<file path="config.mk">
export PLATFORM = asap7
export DESIGN_NAME = csa_accum_ctrl
export DESIGN_NICKNAME = d
export VERILOG_FILES = /design/src/rtl/csa_accum_ctrl.sv
export SDC_FILE = /design/constraint.sdc
export NUM_CORES = 1
export LEC_CHECK = 0
export BUFFER_PORTS_ARGS = -buffer_cell BUFx4_ASAP7_75t_R
export CAP_MARGIN = 20
export CORE_ASPECT_RATIO = 1.1
export CORE_MARGIN = 0.5
export CORE_UTILIZATION = 65
export CORNER = WC
export DETAILED_ROUTE_END_ITERATION = 16
export GPL_TIMING_DRIVEN = 0
export PLACE_DENSITY = 0.88
export RECOVER_POWER = 25
export SYNTH_ARGS = -nofsm -noshare
export SYNTH_HDL_FRONTEND = slang
export SYNTH_SLANG_ARGS = --single-unit
</file>
<file path="constraint.sdc">
# times in ps, capacitances in fF
create_clock -name clk -period 1350 [get_ports clk]
set_input_delay 135 -clock clk [delete_from_list [all_inputs] [get_ports clk]]
set_output_delay 135 -clock clk [all_outputs]
set_load 10 [all_outputs]
</file>
<file path="src/rtl/csa_accum_ctrl.sv">
// csa_accum_ctrl
// Sequential multi-operand accumulator. Operands arrive one per cycle over a
// valid/ready handshake and are folded into a redundant (sum, carry) pair by a
// single 3:2 carry-save compressor. After the last operand of a group, one
// carry-propagate add resolves the total. The result is then held on a
// valid/ready output until the consumer takes it. Groups never overlap.
// ACC_W must be at least DATA_W+1. All arithmetic wraps silently mod 2^ACC_W.
module csa_accum_ctrl #(
  parameter int DATA_W = 11,
  parameter int ACC_W  = 16,
  parameter int CNT_W  = 8
) (
  input  logic              clk,
  input  logic              rst_n,
  input  logic              clear,
  input  logic              in_valid,
  output logic              in_ready,
  input  logic [DATA_W-1:0] in_data,
  input  logic              in_last,
  output logic              out_valid,
  input  logic              out_ready,
  output logic [ACC_W-1:0]  out_sum,
  output logic [CNT_W-1:0]  out_count
);

  typedef enum logic [1:0] {
    IDLE    = 2'd0,
    ACCUM   = 2'd1,
    RESOLVE = 2'd2,
    OUTPUT  = 2'd3
  } state_t;

  // Sum bit of a 3:2 compressor, applied bitwise across the word.
  function automatic logic [ACC_W-1:0] csa_sum(
    input logic [ACC_W-1:0] a,
    input logic [ACC_W-1:0] b,
    input logic [ACC_W-1:0] c
  );
    return a ^ b ^ c;
  endfunction

  // Carry word of a 3:2 compressor: majority moved up one weight. The bit
  // leaving the top is worth 2^ACC_W and is dropped, which keeps the
  // redundant pair exact modulo 2^ACC_W.
  function automatic logic [ACC_W-1:0] csa_carry(
    input logic [ACC_W-1:0] a,
    input logic [ACC_W-1:0] b,
    input logic [ACC_W-1:0] c
  );
    return ((a & b) | (a & c) | (b & c)) << 1;
  endfunction

  // Operand counter increment that sticks at all-ones.
  function automatic logic [CNT_W-1:0] sat_inc(input logic [CNT_W-1:0] v);
    if (v == {CNT_W{1'b1}}) begin
      return v;
    end else begin
      return v + {{(CNT_W-1){1'b0}}, 1'b1};
    end
  endfunction

  state_t             state_r, state_s;
  logic [ACC_W-1:0]   sum_r, sum_s;
  logic [ACC_W-1:0]   carry_r, carry_s;
  logic [CNT_W-1:0]   cnt_r, cnt_s;
  logic [ACC_W-1:0]   out_sum_r, out_sum_s;
  logic [CNT_W-1:0]   out_count_r, out_count_s;
  logic               out_valid_r, out_valid_s;

  logic               take_s;
  logic               accept_s;
  logic [ACC_W-1:0]   x_s;
  logic [ACC_W-1:0]   base_sum_s;
  logic [ACC_W-1:0]   base_carry_s;
  logic [CNT_W-1:0]   base_cnt_s;

  // Input side is open only while collecting a group, not during an abort,
  // and never while reset is held.
  assign take_s   = (state_r == IDLE) || (state_r == ACCUM);
  assign in_ready = rst_n & ~clear & take_s;
  assign accept_s = in_valid & in_ready;

  // Operand zero-extended to the accumulator width.
  assign x_s = {{(ACC_W-DATA_W){1'b0}}, in_data};

  // A fresh group always compresses against an all-zero redundant total,
  // independent of whatever the registers hold in IDLE.
  assign base_sum_s   = (state_r == IDLE) ? {ACC_W{1'b0}} : sum_r;
  assign base_carry_s = (state_r == IDLE) ? {ACC_W{1'b0}} : carry_r;
  assign base_cnt_s   = (state_r == IDLE) ? {CNT_W{1'b0}} : cnt_r;

  assign out_valid = out_valid_r;
  assign out_sum   = out_sum_r;
  assign out_count = out_count_r;

  // Next-state and datapath update: compress on accept, resolve once, hold the
  // result until the consumer takes it.
  always_comb begin
    state_s     = state_r;
    sum_s       = sum_r;
    carry_s     = carry_r;
    cnt_s       = cnt_r;
    out_sum_s   = out_sum_r;
    out_count_s = out_count_r;
    out_valid_s = out_valid_r;

    case (state_r)
      IDLE, ACCUM: begin
        if (clear) begin
          // Abort: drop the partial group; in_ready is already low.
          sum_s   = {ACC_W{1'b0}};
          carry_s = {ACC_W{1'b0}};
          cnt_s   = {CNT_W{1'b0}};
          state_s = IDLE;
        end else if (accept_s) begin
          sum_s   = csa_sum(base_sum_s, base_carry_s, x_s);
          carry_s = csa_carry(base_sum_s, base_carry_s, x_s);
          cnt_s   = sat_inc(base_cnt_s);
          state_s = in_last ? RESOLVE : ACCUM;
        end else begin
          // No operand this cycle: everything holds.
          state_s = state_r;
        end
      end

      RESOLVE: begin
        // Single carry-propagate add; the top carry-out wraps away.
        out_sum_s   = sum_r + carry_r;
        out_count_s = cnt_r;
        out_valid_s = 1'b1;
        state_s     = OUTPUT;
      end

      OUTPUT: begin
        if (out_ready) begin
          out_valid_s = 1'b0;
          sum_s       = {ACC_W{1'b0}};
          carry_s     = {ACC_W{1'b0}};
          cnt_s       = {CNT_W{1'b0}};
          state_s     = IDLE;
        end else begin
          // Consumer stalled: result stays on the port unchanged.
          state_s = state_r;
        end
      end

      default: begin
        // Unreachable encoding: recover to a clean idle state.
        sum_s       = {ACC_W{1'b0}};
        carry_s     = {ACC_W{1'b0}};
        cnt_s       = {CNT_W{1'b0}};
        out_valid_s = 1'b0;
        state_s     = IDLE;
      end
    endcase
  end

  // State, redundant accumulator and registered result, async-cleared.
  always_ff @(posedge clk or negedge rst_n) begin
    if (!rst_n) begin
      state_r     <= IDLE;
      sum_r       <= {ACC_W{1'b0}};
      carry_r     <= {ACC_W{1'b0}};
      cnt_r       <= {CNT_W{1'b0}};
      out_sum_r   <= {ACC_W{1'b0}};
      out_count_r <= {CNT_W{1'b0}};
      out_valid_r <= 1'b0;
    end else begin
      state_r     <= state_s;
      sum_r       <= sum_s;
      carry_r     <= carry_s;
      cnt_r       <= cnt_s;
      out_sum_r   <= out_sum_s;
      out_count_r <= out_count_s;
      out_valid_r <= out_valid_s;
    end
  end

endmodule

</file>
=== Word-level counts from Yosys, hierarchy flattened ===
Cells that the tools add are included.

* Add/subtract/negate cells: 2
* Eq/ne operators: 6
* Multiplexer cells: 22
* Bitwise logic cells: 11
* Reductions and logical operators: 8

{| class="wikitable"
|+ Operators with widths
! kind !! number
|-
| $mux 16 || 7
|-
| $pmux 16 s2 || 2
|-
| $mux 8 || 5
|-
| $and 15x11->15 || 2
|-
| $or 15x15->15 || 2
|-
| $add 16x16->16 || 1
|-
| $pmux 8 s2 || 1
|-
| $xor 16x11->16 || 1
|-
| $xor 16x16->16 || 1
|-
| $and 15x15->15 || 1
|-
| $add 8x1->8 const B || 1
|-
| $eq 8x8->1 const B || 1
|-
| $mux 2 || 4
|-
| $pmux 2 s3 || 1
|-
| $eq 2x2->1 const B || 2
|-
| $reduce_and 2->1 || 2
|-
| $reduce_bool 2->1 || 2
|-
| $and 1x1->1 || 3
|-
| $ne 3x3->1 const B || 1
|-
| $reduce_and 3->1 || 1
|-
| $eq 2x1->1 const B || 1
|-
| $logic_not 2->1 || 1
|-
| $ne 2x2->1 const B || 1
|-
| $pmux 1 s2 || 1
|-
| 4 further kinds || 4
|}

* Register bits: 67
* Input port bits: 17
* Word-level logic and storage cells: 56

=== Depth between registers and ports, before layout ===
Gate-level depths: netlist (run 1).

* Depth in word-level cells: 8
* Mapped depth: 10
* Depth with buffers taken out: 9

=== Worst setup path before layout (run 1) ===
Ideal clock, no wire load.

* Path kind: flip-flop to flip-flop
* From: register carry_r[1]
* To: register out_sum_r[15], in the netlist out_sum[15]
* Library setup time: 39.9 ps
* Data arrival time: 501.3 ps
* Data required time: 1310.1 ps
* Slack: 808.8 ps
* Stages on the path, launching flop included: 11
* Path buffers: 1
* Clock period less this slack: 541.2 ps
* Path through: DFFASRHQNx1 OR2x2 BUFx2 FAx1 INVx1 MAJx2 OA21x2 OA31x2 OA21x2 OA211x2 AOI221x1

* Cells in the longest elaborated chain, start to end: 1

{| class="wikitable"
|+ Ends and longest elaborated chain
! what !! line !! RTL
|-
| start, declared || 64 || <nowiki>logic [ACC_W-1:0] carry_r, carry_s;</nowiki>
|-
| start signal, assigned || 163 || <nowiki>carry_r <= {ACC_W{1'b0}};</nowiki>
|-
| start signal, assigned || 171 || <nowiki>carry_r <= carry_s;</nowiki>
|-
| $add 16x16->16 || 128 || <nowiki>out_sum_s = sum_r + carry_r;</nowiki>
|-
| end signal, assigned || 165 || <nowiki>out_sum_r <= {ACC_W{1'b0}};</nowiki>
|-
| end signal, assigned || 173 || <nowiki>out_sum_r <= out_sum_s;</nowiki>
|-
| end, declared || 66 || <nowiki>logic [ACC_W-1:0] out_sum_r, out_sum_s;</nowiki>
|}

No other way between the ends.
A chain may end at the register's enable or synchronous reset.

=== Worst setup path after layout (run 1) ===
* From: input port rst_n
* To: register sum_r[15]

* Cells in the longest elaborated chain, start to end: 5

{| class="wikitable"
|+ Ends and longest elaborated chain
! what !! line !! RTL
|-
| start, declared || 14 || <nowiki>input logic rst_n,</nowiki>
|-
| $and 1x1->1 (2 in series) || 80 || <nowiki>assign in_ready = rst_n & ~clear & take_s;</nowiki>
|-
| $and 1x1->1 || 81 || <nowiki>assign accept_s = in_valid & in_ready;</nowiki>
|-
| $ne 3x3->1 (no source line) || -- ||
|-
| $reduce_and 3->1 (no source line) || -- ||
|-
| end signal, assigned || 162 || <nowiki>sum_r <= {ACC_W{1'b0}};</nowiki>
|-
| end signal, assigned || 170 || <nowiki>sum_r <= sum_s;</nowiki>
|-
| end, declared || 63 || <nowiki>logic [ACC_W-1:0] sum_r, sum_s;</nowiki>
|}

No other way between the ends.

==> out/results.ini, run 1 <==
[run_status]
status=finished, violations left
failed_checks=max-slew violations

[detailed_routing]
viasPerCell=7.04
ant_nets=0
num_vias=4580
drt_wl_total_mm=1.17
drt_iter0_markers=158
wl_per_cell_um=1.80
drc_errors=0
dr.pass1.iters=4

[die]
ios=43
dieArea_um2=117
die_y_um=11.3
initial_core_util_pct=67.2
core_area_um2=92.8
fp.dieW_um=10.3
fp-row-count=37

[grt]
grt.total_usage_pct=13.0
grt-ovfl-total=0
grt_pass1_wl_mm=1.92
grt_pass1_vias=4038
grt_max_degree=70

[critical_path]
ff2ff_path_depth=10
worst_path_max_delay_cell=BUFx2
path_cells=BUFx2, NAND2x1, OR3x1, OR2x2, BUFx2, BUFx2, OAI21x1, OA21x2
crit_type=input port to register
cp-start-kind=input port
critPathCaptureType=register
arrival_ps=713
worstPathRequired_ps=1414
crit_path_max_fanout=69
cp_slowest_stage_delay_ps=197
crit_top_cell=BUFx2

[pwr]
max-vdd-ir-drop_mv=1.43
total_leakage_power_nw=768
p_total_w=0.000197
power-per-cell-area_nw_per_um2=2700

[final_layout]
design_area_um2=73.0
drive_above_1_share_pct=37.6
seq_area_um2=25.0
fin_util_pct=78.7
fill_cells=475
multi_input_area_um2=31.7
area.growth.synth_to_final_pct=17.1
antenna_cells=0
layout.nets=590

[logic_synthesis]
ys_seq_area_share_pct=40.1
synth.most_common_cell=INVx1
synthesis.area_um2=62.4
netlist_instances=454
synthTopCellsByArea=DFFASRHQNx1 40%, OA21x2 5.6%, OR3x1 4.9%
synth_top_cell_area_share_pct=40.1
async_flop_share_pct=100
avgSynthCellArea_um2=0.137
synth_cell_types=35
yosysWarningCount=1
synth_common_cells=69 x INVx1, 66 x DFFASRHQNx1, 35 x OR3x1
synth_top_cell_by_area=DFFASRHQNx1
ys.flop_type=DFFASRHQNx1
ys_ff_latch=66

[clocking]
htreeDepth=3
numCtsBuffers=9
clock_latency_ps=97
clkTransAtPathRegs_ps=51
ctsHoldBuffers=0
cts_root_buf=BUFx2
cts_resized=0
cts_setup_buffers=0
tritoncts=done
cts_buffer_depth=2
cts.sinks=66

[worst_hold_path]
hold_depth=3
worstHoldPathType=input port to register

[sta]
setup_viol=0
rsz0062_at_grt=no
maxSlewViolCount=70
setup_tns_ps=0
period_needed_ps=649
relSlewSlack_pct=-43.2
tightest_slew_ps=458
post-route-period-util_pct=48.1
fmax_ghz=1.54
skew_ps=9.59
hold_viol_final=0

[placement]
io_buffers=42
gp_congestion=0.601
place_area_um2=71.6
hpwl_um=875

[flow_run]
maxCapViolations=0

## area by class of cell
cell class | count | area share [%]
repair buffers | 42 | 5.83
plain buffers | 34 | 3.51
clock buffers | 15 | 1.86
tie cells | 66 | 3.95
well taps | 74 | 2.95
inverters | 69 | 4.13
clock inverters | 1 | 0.0998
flip-flops and latches | 66 | 34.3
multi-input cells | 284 | 43.4
## per-stage QoR
stage	instances	hold WS (ps)	worst slack [ps]
after detailed placement	635	89.1	703
after global routing	651	63.8	674
after floorplan	519	83.4	809
after global placement	635	86.4	706
after CTS	651	71.5	770
final	651	73.7	701
## critical path: cells and delay by family
kind	cells	cell delay (ps)
buffers and inverters	3	317
AO/OA/AOI/OAI	2	62
AND/OR/NAND/NOR	3	183
## path summary, 6_finish.rpt
| path | startpoint | slack [ps] | endpoint |
|---|---|---|---|
| setup / recovery | rst_n | 701 | sum_r[15] |
| hold / removal | in_last | 74 | state_r[0] |
| setup reg to reg | carry_r[1] | 770 | out_sum[15] |
| hold reg to reg | cnt_r[3] | 88 | cnt_r[3] |
| max in group asynchronous | rst_n | 1114 | out_count[1] |
| min in group asynchronous | rst_n | 136 | carry_r[2] |
## kinds of logic after synthesis
logic type      synth area share, %
fa+ha+maj                      4.75
compound gates                 25.6
xor+xnor                       6.48
other cells                  0.0701
simple gates                   14.0
buf+inv                        8.95
flops                          40.1
## sequential cells by signal, indices dropped and copies added, names as in the netlist
signal and cells:
carry_r 15, cnt_r 8, out_count 8, out_sum 16
out_valid 1, state_r 2, sum_r 16
## report_power, final
group	internal, W	leakage, nW	total [W]	switching [W]
registers	0.0000509	137	0.0000572	0.00000619
clock network	0.0000125	21.8	0.0000281	0.0000156
logic	0.0000430	609	0.000112	0.0000685
total	0.000106	768	0.000197	0.0000903
## metal layers
layer	up-vias	wire, µm	share of wire [%]	global-route usage [%]
M7	-	0	0	0
M6	0	0	0	0
M5	0	30	2.6	4.34
M4	34	139	12	2.33
M3	334	609	52	26.8
M2	2491	394	34	30.3
M1	1721	-	-	-
## cells in the final DEF, fill, tap and decap left out, drive strengths merged
cell       instances
AND2               9
AND3               8
AND4               2
AO21              31
AO211              1
AO22               8
AO32               8
AOI21              2
AOI221             1
BUF               91
DFFASRHQN         66
FA                 1
INV               70
MAJ               21
NAND2             15
NAND3              2
NOR2               7
OA21              34
OA211             21
OA22               1
OA222              1
OA31               1
OAI21             17
OAI22             15
OR2               12
OR3               35
OR4                3
OR5                3
TIEHI             66
XNOR2             14
XOR2              11
Power figures use the tool's default switching activity.
==> inputs of run 2 (changes only) <==
- CORE_UTILIZATION: 65 -> 54
- PLACE_DENSITY: 0.88 -> 0.78
- clock period: 1350 -> 550 ps (I/O delays scaled with it)
==> run 2 against run 1 <==
Net effect: the run now ends clean; clock skew fell by 3.7 ps; sequential power is 140% higher; critical path depth shrank 1; global-route usage down 1.9 points; worst setup slack got worse by 690 ps; routed wire length is 1.1% higher; combinational power increased by 140%.
==> out/results.ini, run 2 (synthesis results as in run 1) <==
[pwr]
intPower_w=0.000274  ; was 0.000106 W
p_seq_share_pct=28.3  ; was 29.0%
clockPowerShare_pct=16.3  ; was 14.2%
combPwrFrac_pct=55.4  ; was 56.8%
total_leakage_power_nw=784  ; was 768 nW
p_switching_w=0.000220  ; was 0.0000903 W
switching_share_pct=44.5  ; was 45.7%
power-per-cell-area_nw_per_um2=6690  ; was 2700 nW/µm²
max-vdd-ir-drop_mv=4.49  ; was 1.43 mV
p_total_w=0.000495  ; was 0.000197 W

[critical_path]
path_cells=OA211x2, OR5x1, AO21x1, OA21x2, OA211x2, NAND2x1, AND4x2  ; was BUFx2, NAND2x1, OR3x1, OR2x2, BUFx2, BUFx2, OAI21x1, OA21x2
worst_path_max_delay_cell=DFFASRHQNx1  ; was BUFx2
crit_top_cell=OA211x2  ; was BUFx2
cp_num_buf_inv=0  ; was 3
worstPathRequired_ps=612  ; was 1414 ps
crit_path_max_fanout=5  ; was 69
cp_top_family=compound AO/OA/AOI/OAI gates  ; was buffers and inverters
critPathCaptureType=register  ; unchanged
cp-start-kind=register  ; was input port
ff2ff_setup_slack_ps=11  ; was 770 ps
crit_type=register to register  ; was input port to register
cp_slowest_stage_delay_ps=124  ; was 197 ps
arrival_ps=601  ; was 713 ps

[sta]
period_needed_ps=539
fmax_ghz=1.86
layout_setup_ws_ps=11.5  ; was 701 ps
relSlewSlack_pct=22.6  ; was -43.2%
maxSlewViolCount=0  ; was 70
post-route-period-util_pct=97.9
tightest_slew_ps=248  ; was 458 ps
hold_viol_final=0  ; unchanged
rsz0062_at_grt=yes  ; was no
skew_ps=5.88  ; was 9.59 ps
setup_viol=0  ; unchanged

[final_layout]
layout_common_cells=69 x INVx1, 66 x DFFASRHQNx1, 66 x TIEHIx1, 51 x BUFx4, 40 x BUFx2  ; was 69 x INVx1, 66 x DFFASRHQNx1, 66 x TIEHIx1, 46 x BUFx2, 41 x BUFx4
antenna_cells=0  ; unchanged
fill_cells=608  ; was 475
layout.nets=595  ; was 590
drive_above_1_share_pct=38.1  ; was 37.6%
area.growth.synth_to_final_pct=18.7  ; was 17.1%
final_common_cell=INVx1  ; unchanged

[grt]
grt_pass1_wl_mm=1.95  ; was 1.92 mm
grt_max_degree=70  ; unchanged
grt_pass1_vias=4284  ; was 4038
grt.total_usage_pct=11.0  ; was 13.0%
grt-ovfl-total=0  ; unchanged

[die]
fp-row-count=41  ; was 37
ios=43  ; unchanged
die_y_um=12.3  ; was 11.3 µm
dieArea_um2=138  ; was 117 µm²
fp.dieW_um=11.2  ; was 10.3 µm
initial_core_util_pct=55.2  ; was 67.2%
core_area_um2=113  ; was 92.8 µm²

[clocking]
clkTransAtPathRegs_ps=31  ; was 51 ps
cts_buffer_depth=2  ; unchanged
cts.sinks=66  ; unchanged
htreeDepth=3  ; unchanged
cts_resized=0  ; unchanged
clock_latency_ps=90  ; was 97 ps
cts_root_buf=BUFx4  ; was BUFx2
tritoncts=done  ; unchanged
numCtsBuffers=9  ; unchanged

[placement]
gp_congestion=0.558  ; was 0.601
pre_cts_ws_ps=-22.4  ; was 703 ps
io_buffers=42  ; unchanged
hpwl_um=886  ; was 875 µm

[detailed_routing]
drc_errors=0  ; unchanged
wl_per_cell_um=1.79  ; was 1.80 µm
drt_wl_total_mm=1.19  ; was 1.17 mm
num_vias=4647  ; was 4580
viasPerCell=7.00  ; was 7.04
ant_nets=0  ; unchanged
drt_iter0_markers=106  ; was 158
dr.pass1.iters=4  ; unchanged

[worst_hold_path]
worstHoldPathType=input port to register  ; unchanged

[flow_run]
maxCapViolations=0  ; unchanged

[run_status]
status=finished, final reports clean  ; was finished, violations left

==> run 2: power groups by stage <==
stage | sequential (W) | combinational [W] | clock, W
floorplan | 0.000141 | 0.000215 | 0
global placement | 0.000142 | 0.000271 | 0
detailed placement | 0.000143 | 0.000274 | 0
CTS | 0.000140 | 0.000275 | 0.0000818
global route | 0.000142 | 0.000284 | 0.0000852
finish | 0.000140 | 0.000274 | 0.0000807
==> run 2: layout make-up <==
type	count	area, µm²	share of cell area, %
repair buffers	47	4.65	6.28
tie cells	66	2.89	3.90
clock buffers	15	1.69	2.29
clock inverters	1	0.0729	0.0985
plain buffers	34	2.57	3.47
well taps	82	2.39	3.23
multi-input cells	284	31.7	42.8
flip-flops and latches	66	25.0	33.8
inverters	69	3.02	4.08
==> run 2: tightest hold or removal path: stages <==
cell and delay, ps:
BUFx4 29, AO21x1 27, NAND2x1 11
==> run 2: repair_timing <==
action | CTS | global route
hold endpoints to repair | 0 | 1
endpoints found under the setup margin | 3 | 2
hold buffers | 0 | 1
setup buffers | 2 | 2
==> run 2: layer usage <==
layer  vias up  GRT usage (%)  routed length (µm)
M7           -              0                   0
M6           0              0                   0
M5           0           2.86                  24
M4          38           2.05                 121
M3         319           23.5                 630
M2        2561           25.6                 410
M1        1729              -                   -
==> run 2: path summary, 6_finish.rpt <==
kind,start,to,cells after the start
min in group asynchronous,rst_n,out_count[3],1
max,carry_r[2],out_sum[14],7
max in group asynchronous,rst_n,out_sum[10],1
min,out_ready,out_valid,3
min reg2reg,cnt_r[3],cnt_r[3],1
max reg2reg,carry_r[2],out_sum[14],7
==> run 2: through the flow <==
stage	instance area, µm²	instances	TNS, ps	hold WS (ps)	utilization [%]
floorplan	65.2	519	0	26.8	-
global placement	71.9	643	-70.3	87.1	63.6
detailed placement	71.9	643	-104	88.1	63.6
CTS	73.8	661	0	1.32	65.3
global route	74.0	664	-1.53	2.58	65.5
finish	74.0	664	0	7.51	65.5
==> inputs of run 3 (changes only) <==
- GPL_TIMING_DRIVEN: 0 -> not set
==> run 3 against run 2 <==
Net effect: the run now ends with max-slew violations unresolved; clock-buffer cell count shrank 2; routed wire length shrank 4.0%; clock power shrank 2%; combinational power is essentially flat; clock skew grew 1.2 ps; die area is the same; via count shrank 4.5%; sequential cell count is the same; sequential power is essentially flat; non-clock buffer count shrank 21; global-route usage shrank 0.41 points; largest power group unchanged.
==> out/results.ini, run 3 (synthesis results as in run 1) <==
[clocking]
clock_latency_ps=91  ; was 90 ps
clkTransAtPathRegs_ps=32  ; was 31 ps
cts.sinks=66  ; unchanged
cts_resized=0  ; unchanged
cts_root_buf=BUFx4  ; unchanged
cts_buffer_depth=2  ; unchanged
numCtsBuffers=9  ; unchanged
tritoncts=done  ; unchanged
htreeDepth=3  ; unchanged
cts_setup_buffers=0  ; was 2

[placement]
place_area_um2=70.5  ; was 71.9 µm²
pre_cts_ws_ps=17.4  ; was -22.4 ps
placedCellCount=625  ; was 643
hpwl_um=855  ; was 886 µm
gp_congestion=0.528  ; was 0.558
io_buffers=42  ; unchanged

[flow_run]
maxCapViolations=0  ; unchanged

[detailed_routing]
wl_per_cell_um=1.77  ; was 1.79 µm
ant_nets=0  ; unchanged
drt_iter0_markers=82  ; was 106
dr.pass1.iters=4  ; unchanged
drt_wl_total_mm=1.14  ; was 1.19 mm
viasPerCell=6.91  ; was 7.00
drc_errors=0  ; unchanged
num_vias=4440  ; was 4647

[pwr]
switching_share_pct=45.3  ; was 44.5%
combPwrFrac_pct=55.2  ; was 55.4%
clockPowerShare_pct=16.1  ; was 16.3%
max-vdd-ir-drop_mv=3.53  ; was 4.49 mV
power-per-cell-area_nw_per_um2=6790  ; was 6690 nW/µm²
intPower_w=0.000268  ; was 0.000274 W
total_leakage_power_nw=741  ; was 784 nW
p_seq_share_pct=28.7  ; was 28.3%
p_switching_w=0.000222  ; was 0.000220 W

[sta]
post-route-period-util_pct=98.2  ; was 97.9%
tightest_slew_ps=489  ; was 248 ps
maxSlewViolCount=68  ; was 0
layout_setup_ws_ps=9.86  ; was 11.5 ps
fmax_ghz=1.85  ; was 1.86 GHz
skew_ps=7.10  ; was 5.88 ps
hold_viol_final=0  ; unchanged
setup_tns_ps=0  ; unchanged
setup_viol=0  ; unchanged
relSlewSlack_pct=-52.9  ; was 22.6%
rsz0062_at_grt=no  ; was yes
period_needed_ps=540  ; was 539 ps

[critical_path]
cp-start-kind=register  ; unchanged
critPathCaptureType=register  ; unchanged
crit_path_max_fanout=6  ; was 5
reg2reg_from=carry_r[2]  ; unchanged
crit_start=carry_r[2]  ; unchanged
crit_type=register to register  ; unchanged
arrival_ps=602  ; was 601 ps
worstPathRequired_ps=612  ; about the same

[grt]
globalRoutem3Util_pct=22.8  ; was 23.5%
grtUsagem4_pct=2.10  ; was 2.05%
grt-ovfl-total=0  ; unchanged
grt_use_m2_pct=23.7  ; was 25.6%
grt_busiest_layer=M2  ; unchanged
grt_pass1_wl_mm=1.89  ; was 1.95 mm
grt.total_usage_pct=10.6  ; was 11.0%
grt_max_degree=68  ; was 70
grt_pass1_vias=4182  ; was 4284

[worst_hold_path]
holdCritStartpoint=in_data[0]  ; was out_ready
worstHoldPathType=input port to register  ; unchanged

[final_layout]
drive_above_1_share_pct=35.8  ; was 38.1%
antenna_cells=0  ; unchanged
seq_area_um2=25.0  ; unchanged
stdcell_count=643  ; was 664
final_common_cell=INVx1  ; unchanged
fin_util_pct=64.0  ; was 65.5%
layout.nets=574  ; was 595
layout_common_cells=69 x INVx1, 66 x DFFASRHQNx1, 66 x TIEHIx1, 51 x BUFx4, 35 x OR3x1  ; was 69 x INVx1, 66 x DFFASRHQNx1, 66 x TIEHIx1, 51 x BUFx4, 40 x BUFx2
fill_cells=595  ; was 608
area.growth.synth_to_final_pct=16.0  ; was 18.7%
multi_input_area_um2=31.7  ; unchanged
design_area_um2=72.3  ; was 74.0 µm²

[die]
fp.dieW_um=11.2  ; unchanged
core_area_um2=113  ; unchanged
dieArea_um2=138  ; unchanged
initial_core_util_pct=55.2  ; unchanged
die_y_um=12.3  ; unchanged
fp-row-count=41  ; unchanged
ios=43  ; unchanged

[run_status]
failed_checks=max-slew violations
status=finished, violations left  ; was finished, final reports clean

==> run 3: cell count changes in the layout (fill, tap and decap cells not counted) <==
cell,previous run,this run
INVx4,0,3
BUFx6f,1,0
BUFx2,40,19
INVx3,1,0
BUFx8,2,1
==> run 3: area by class of cell <==
| cell class | count | area share, % |
|---|---|---|
| sequential | 66 | 34.6 |
| clock buffer | 13 | 2.00 |
| tie | 66 | 3.99 |
| inverter | 69 | 4.17 |
| tap | 82 | 3.31 |
| timing repair buffer | 60 | 7.76 |
| multi-input combinational | 284 | 43.8 |
| clock inverter | 3 | 0.363 |
==> run 3: power groups by stage <==
stage          clock [W]  combinational [W]  sequential, W
6_report       0.0000792           0.000271       0.000141
3_5_place_dp           0           0.000271       0.000143
5_1_grt        0.0000838           0.000280       0.000142
4_1_cts        0.0000795           0.000272       0.000141
2_1_floorplan          0           0.000215       0.000141
3_3_place_gp           0           0.000269       0.000143
==> run 3: worst max-delay path, stage by stage, from the launching register on <==
cell	delay [ps]
DFFASRHQNx1	129
OA211x2	80
OR5x1	83
AO21x1	45
OA21x2	42
OA211x2	59
NAND2x1	25
AND4x2	49
==> run 3: worst paths after layout <==
check	endpoint	slack, ps	cells after the start
setup / recovery	out_sum[14]	10	7
max in group asynchronous	carry_r[11]	337	2
hold reg to reg	cnt_r[3]	90	1
setup reg to reg	out_sum[14]	10	7
min in group asynchronous	out_count[3]	81	2
hold / removal	carry_r[1]	14	2
==> run 3: layer usage <==
layer / wire length (µm) / vias to the layer above
M1: - / 1687
M2: 410 / 2478
M3: 610 / 239
M4: 92 / 36
M5: 28 / 0
M6: 0 / 0
M7: 0 / -
==> run 3: per-stage QoR <==
stage               power (W)  hold WS (ps)
floorplan            0.000356          26.8
global placement     0.000411          87.4
detailed placement   0.000415          88.4
CTS                  0.000492         0.513
global route         0.000507          7.22
finish               0.000491          13.6
==> run 3: what timing repair did <==
item,CTS,global route
setup endpoints to repair,0,0
hold endpoints to repair,0,3
hold buffers,0,2
